$ cat src/rtl/instr_mem_arbiter.sv
// rtl/instr_mem_arbiter.sv - fetch/host arbiter with response routing for the instruction SRAM
// Fetch has priority, the host is protected from starvation, and the host may lock the port for loading.

module instr_mem_arbiter #(
   parameter int ADDR_WIDTH = 12,
   parameter int DATA_WIDTH = 32,
   parameter int MAX_STARVE = 4
) (
   input  logic                    clk_i,
   input  logic                    rst_i,

   input  logic                    f_req_i,
   input  logic [ADDR_WIDTH-1:0]   f_addr_i,
   output logic                    f_gnt_o,
   output logic                    f_rvalid_o,
   output logic [DATA_WIDTH-1:0]   f_rdata_o,

   input  logic                    h_req_i,
   input  logic                    h_we_i,
   input  logic [ADDR_WIDTH-1:0]   h_addr_i,
   input  logic [DATA_WIDTH-1:0]   h_wdata_i,
   input  logic [DATA_WIDTH/8-1:0] h_wmask_i,
   input  logic                    h_lock_i,
   output logic                    h_gnt_o,
   output logic                    h_rvalid_o,
   output logic [DATA_WIDTH-1:0]   h_rdata_o,

   output logic                    mem_req_o,
   output logic                    mem_we_o,
   output logic [ADDR_WIDTH-1:0]   mem_addr_o,
   output logic [DATA_WIDTH-1:0]   mem_wdata_o,
   output logic [DATA_WIDTH/8-1:0] mem_wmask_o,
   input  logic [DATA_WIDTH-1:0]   mem_rdata_i,
   input  logic                    mem_rvalid_i,

   output logic                    locked_o
);

   localparam int MASK_WIDTH = DATA_WIDTH / 8;
   localparam logic [3:0] STARVE_LIMIT = 4'(MAX_STARVE);

   typedef enum logic [1:0] {
      IDLE   = 2'd0,
      LOCKED = 2'd1,
      DRAIN  = 2'd2
   } state_t;

   state_t     state_q, state_d;
   logic [3:0] starve_cnt_q, starve_cnt_d;
   logic       pend_valid_q;
   logic       pend_owner_q;   // 1: host owns the outstanding read, 0: fetch
   logic       f_gnt, h_gnt;
   logic       rd_gnt;
   logic       h_wr_gnt;
   logic       rsp_fire;

   // Arbitration and lock state machine
   always_comb begin
      f_gnt   = 1'b0;
      h_gnt   = 1'b0;
      state_d = state_q;
      case (state_q)
         IDLE: begin
            if (h_req_i && (!f_req_i || (starve_cnt_q == STARVE_LIMIT))) begin
               h_gnt = 1'b1;
            end else if (f_req_i) begin
               f_gnt = 1'b1;
            end
            if (h_gnt && h_lock_i) begin
               state_d = LOCKED;
            end
         end
         LOCKED: begin
            h_gnt = h_req_i;
            if (!h_lock_i) begin
               state_d = DRAIN;
            end
         end
         DRAIN: begin
            if (!pend_valid_q) begin
               state_d = IDLE;
            end
         end
         default: begin
            state_d = IDLE;
         end
      endcase
   end

   // Counts fetch wins while the host waits; any host win or host idle resets it
   always_comb begin
      starve_cnt_d = starve_cnt_q;
      if ((state_q == DRAIN) && (state_d == IDLE)) begin
         starve_cnt_d = 4'd0;
      end else if (h_gnt || !h_req_i) begin
         starve_cnt_d = 4'd0;
      end else if (f_gnt && (starve_cnt_q != STARVE_LIMIT)) begin
         starve_cnt_d = starve_cnt_q + 4'd1;
      end
   end

   assign h_wr_gnt = h_gnt && h_we_i;
   assign rd_gnt   = f_gnt || (h_gnt && !h_we_i);
   assign rsp_fire = mem_rvalid_i && pend_valid_q;

   always_ff @(posedge clk_i or posedge rst_i) begin
      if (rst_i) begin
         state_q      <= IDLE;
         starve_cnt_q <= 4'd0;
         pend_valid_q <= 1'b0;
         pend_owner_q <= 1'b0;
      end else begin
         state_q      <= state_d;
         starve_cnt_q <= starve_cnt_d;
         pend_valid_q <= rd_gnt;
         if (rd_gnt) begin
            pend_owner_q <= h_gnt;
         end
      end
   end

   // Memory port mux; write fields stay zero unless the host is writing
   always_comb begin
      mem_req_o   = f_gnt || h_gnt;
      mem_we_o    = h_wr_gnt;
      mem_addr_o  = '0;
      mem_wdata_o = '0;
      mem_wmask_o = '0;
      if (h_gnt) begin
         mem_addr_o = h_addr_i;
      end else if (f_gnt) begin
         mem_addr_o = f_addr_i;
      end
      if (h_wr_gnt) begin
         mem_wdata_o = h_wdata_i;
         mem_wmask_o = h_wmask_i[MASK_WIDTH-1:0];
      end
   end

   assign f_gnt_o    = f_gnt;
   assign h_gnt_o    = h_gnt;
   assign f_rvalid_o = rsp_fire && !pend_owner_q;
   assign h_rvalid_o = rsp_fire && pend_owner_q;
   assign f_rdata_o  = f_rvalid_o ? mem_rdata_i : '0;
   assign h_rdata_o  = h_rvalid_o ? mem_rdata_i : '0;
   assign locked_o   = (state_q != IDLE);

endmodule
$ cat config.mk
export PLATFORM = asap7
export DESIGN_NAME = instr_mem_arbiter
export DESIGN_NICKNAME = d
export VERILOG_FILES = /design/src/rtl/instr_mem_arbiter.sv
export SDC_FILE = /design/constraint.sdc
export NUM_CORES = 1
export LEC_CHECK = 0
export BUFFER_PORTS_ARGS = -buffer_cell BUFx2_ASAP7_75t_R
export CAP_MARGIN = 40
export CORE_MARGIN = 0.5
export CORE_UTILIZATION = 33
export CORNER = BC
export CTS_CLUSTER_SIZE = 14
export DETAILED_ROUTE_END_ITERATION = 8
export GPL_TIMING_DRIVEN = 0
export PLACE_DENSITY = 0.82
export SKIP_CTS_REPAIR_TIMING = 1
export SLEW_MARGIN = 10
export SYNTH_ARGS = -nofsm -noshare
export SYNTH_HDL_FRONTEND = slang
export SYNTH_SLANG_ARGS = --single-unit
$ cat constraint.sdc
# times in ps, capacitances in fF
create_clock -name clk_i -period 235 [get_ports clk_i]
set_input_delay 23.5 -clock clk_i [delete_from_list [all_inputs] [get_ports clk_i]]
set_output_delay 23.5 -clock clk_i [all_outputs]
set_load 2 [all_outputs]
==> results.json <==
{
  "grt_pass1_wl_mm": 1.09,
  "hold_viol_final": 0,
  "synth-seq-area-share_pct": 15.2,
  "cts_sinks": 8,
  "hp-class": "input port to register",
  "die_x_um": 8.79,
  "root_buffer": "BUFx2",
  "worstSetupPathType": "register to primary output",
  "grt_overflow": 0,
  "synth_top_area_cell": "AND2x2",
  "crit_path_start_kind": "register",
  "tritoncts": "built",
  "crit_chain": "INVx1 > AND4x1 > OA211x2 > BUFx6f > BUFx6f > AND3x2 > BUFx2",
  "grt.m2_usage_pct": 18.9,
  "r2r_cells": 6,
  "drive_above_1_share_pct": 88.1,
  "final_common_cell": "BUFx2",
  "h-tree-depth": 1,
  "rr_endpoint": "pend_owner_q$_DFFE_PP0P_",
  "wl_m2_um": 220,
  "cap_violations": 0,
  "gr-usage-m4_pct": 7.25,
  "finalCriticalPeriod_ps": 231,
  "layout_common_cells": "BUFx2 (230), AND2x2 (68), AND3x2 (34)",
  "io-pin-count": 218,
  "gp_congestion": 0.612,
  "cts_made_buffers": 3,
  "endpoint_kind": "primary output",
  "num_antenna_cells": 0,
  "path_clk_slew_ps": 11,
  "port-buffer-count": 216,
  "holdPathEnd": "state_q[1]$_DFF_PP0_",
  "grt_use_m3_pct": 20.9,
  "pwr_density_cell_mw_per_mm2": 7810,
  "fin_crit_sh_pct": 98.2,
  "postRouteWirelength_um": 729,
  "max-slew-margin-rel_pct": 84.7,
  "worst_pin_slew_ps": 48.8,
  "viasPerCell": 5.70,
  "clk_latency_ps": 28,
  "synth_cell_types": 25,
  "yosys_warnings": 1,
  "die_area_um2": 77.2,
  "r2r-start": "starve_cnt_q[2]$_DFFE_PP0P_",
  "drc": 0,
  "start_util_pct": 34.3,
  "clock_path_buffers": 2,
  "fin_setup_tns_ps": 0,
  "wl_m3_um": 305,
  "synth.avg_cell_area_um2": 0.110,
  "wire_per_inst_um": 1.56,
  "fin_total_pwr_mw": 0.300,
  "vdd_ir_drop_max_mv": 1.84,
  "status": "finished clean",
  "skew_ps": 1.22,
  "syn-instance-count": 182,
  "holdWs_ps": 1.39,
  "dp_hpwl_um": 664,
  "min_path_cells": 2,
  "syn_area_um2": 20.0,
  "setup_violations": 0,
  "synth.area.top_cells": "AND2x2 (30%), AND3x2 (17%), DFFASRHQNx1 (15%)",
  "cpPeakStageDelay_ps": 47,
  "area_growth_pct": 91.9,
  "clock.fmax_mhz": 4330,
  "crit_top_cell": "BUFx6f",
  "top_usage_layer": "M3",
  "die-height_um": 8.79,
  "synth_seq_cells": 8,
  "route.m4.wl_um": 125,
  "nNetsFinal": 513,
  "core_um2": 58.4,
  "r2r_slack_ps": 60,
  "worstPathMaxFanout": 10,
  "n_fill_cell": 350,
  "rows": 28,
  "grt_usage_pct": 10.9,
  "worstHoldStart": "h_lock_i",
  "dr.pass1.iters": 3,
  "drt-initial-drc-count": 31,
  "crit_slowest_cell": "DFFASRHQNx1",
  "ant_nets": 0,
  "synth_top_cell_area_share_pct": 29.7,
  "required_ps": 212,
  "vias": 2666,
  "slew_viol_final": 0,
  "grt_pass1_vias": 2591,
  "grt_max_degree": 11,
  "p_leak_nw": 26.3,
  "critical_path_arrival_ps": 207
}
## power by group
part / internal [mW] / switching (mW)
logic: 0.125 / 0.100
clock network: 0.0170 / 0.0170
registers: 0.0381 / 0.00232
## cells in the mapped netlist
cell type,number
AND2x2,68
AND3x2,34
BUFx2,11
AO22x2,10
INVx1,9
DFFASRHQNx1,8
AND3x1,7
BUFx6f,5
NAND2x1,5
AO22x1,3
OA21x2,3
AO21x1,2
BUFx12f,2
OA211x2,2
OAI21x1,2
OR3x1,2
AND4x1,1
AOI21x1,1
BUFx3,1
NAND3x1,1
OA31x2,1
OR2x2,1
OR4x1,1
TIEHIx1,1
XOR2x2,1
## kinds of logic (layout without fill, tap and decap cells)
kind of cell | count (synthesis) | in the layout | synth area share [%]
XOR/XNOR | 1 | 1 | 0.802
AO/OA/AOI/OAI | 24 | 24 | 15.7
buffers and inverters | 28 | 251 | 12.7
flip-flops | 8 | 8 | 15.2
AND/OR/NAND/NOR | 120 | 120 | 55.5
other | 1 | 8 | 0.219
## registers in the layout (all words and copies together) (netlist names)
signal and count:
state_q 2, pend_owner_q 1, pend_valid_q 1, starve_cnt_q 4
## critical path, delay by kind of cell, from the launching register on
kind / cells / cell delay (ps)
and+or+nand+nor: 2 / 47
AOI/OAI and AO/OA: 1 / 24
buffers and inverters: 4 / 59
DFF: 1 / 47
## per-layer routing
metal	part of all wire, %	vias to the layer above
M7	0	-
M3	42	282
M1	-	1056
M4	17	111
M5	11	0
M6	0	0
M2	30	1217
## final cells by class
| class | count | area [µm²] | area share (%) |
|---|---|---|---|
| multi-input combinational | 145 | 14.5 | 37.8 |
| inverter | 9 | 0.394 | 1.03 |
| tap | 56 | 1.63 | 4.25 |
| buffer | 19 | 2.14 | 5.58 |
| timing repair buffer | 220 | 16.1 | 41.9 |
| sequential | 8 | 3.03 | 7.90 |
| clock buffer | 3 | 0.219 | 0.570 |
| tie | 8 | 0.350 | 0.912 |
## through the flow
stage	cells	instance area [µm²]	setup WS (ps)	utilization [%]
final	468	38.4	4.25	65.8
after global routing	468	38.4	-0.394	65.8
after CTS	464	37.9	-0.773	64.9
after detailed placement	461	37.7	31.2	64.6
after global placement	461	37.7	32.8	64.6
after floorplan	189	20.3	51.1	-
## worst max path at each step
stage                                startpoint  depth (start not counted)               to  slack (ps)
finish              starve_cnt_q[2]$_DFFE_PP0P_                          7   mem_wdata_o[2]           4
global route        starve_cnt_q[2]$_DFFE_PP0P_                          7  mem_wdata_o[24]        -0.4
CTS                 starve_cnt_q[2]$_DFFE_PP0P_                          7  mem_wdata_o[23]        -0.8
detailed placement  starve_cnt_q[2]$_DFFE_PP0P_                          7  mem_wdata_o[23]          31
global placement    starve_cnt_q[2]$_DFFE_PP0P_                          7  mem_wdata_o[17]          33
floorplan           starve_cnt_q[2]$_DFFE_PP0P_                          6   mem_wdata_o[0]          51
Power figures use the tool's default switching activity.
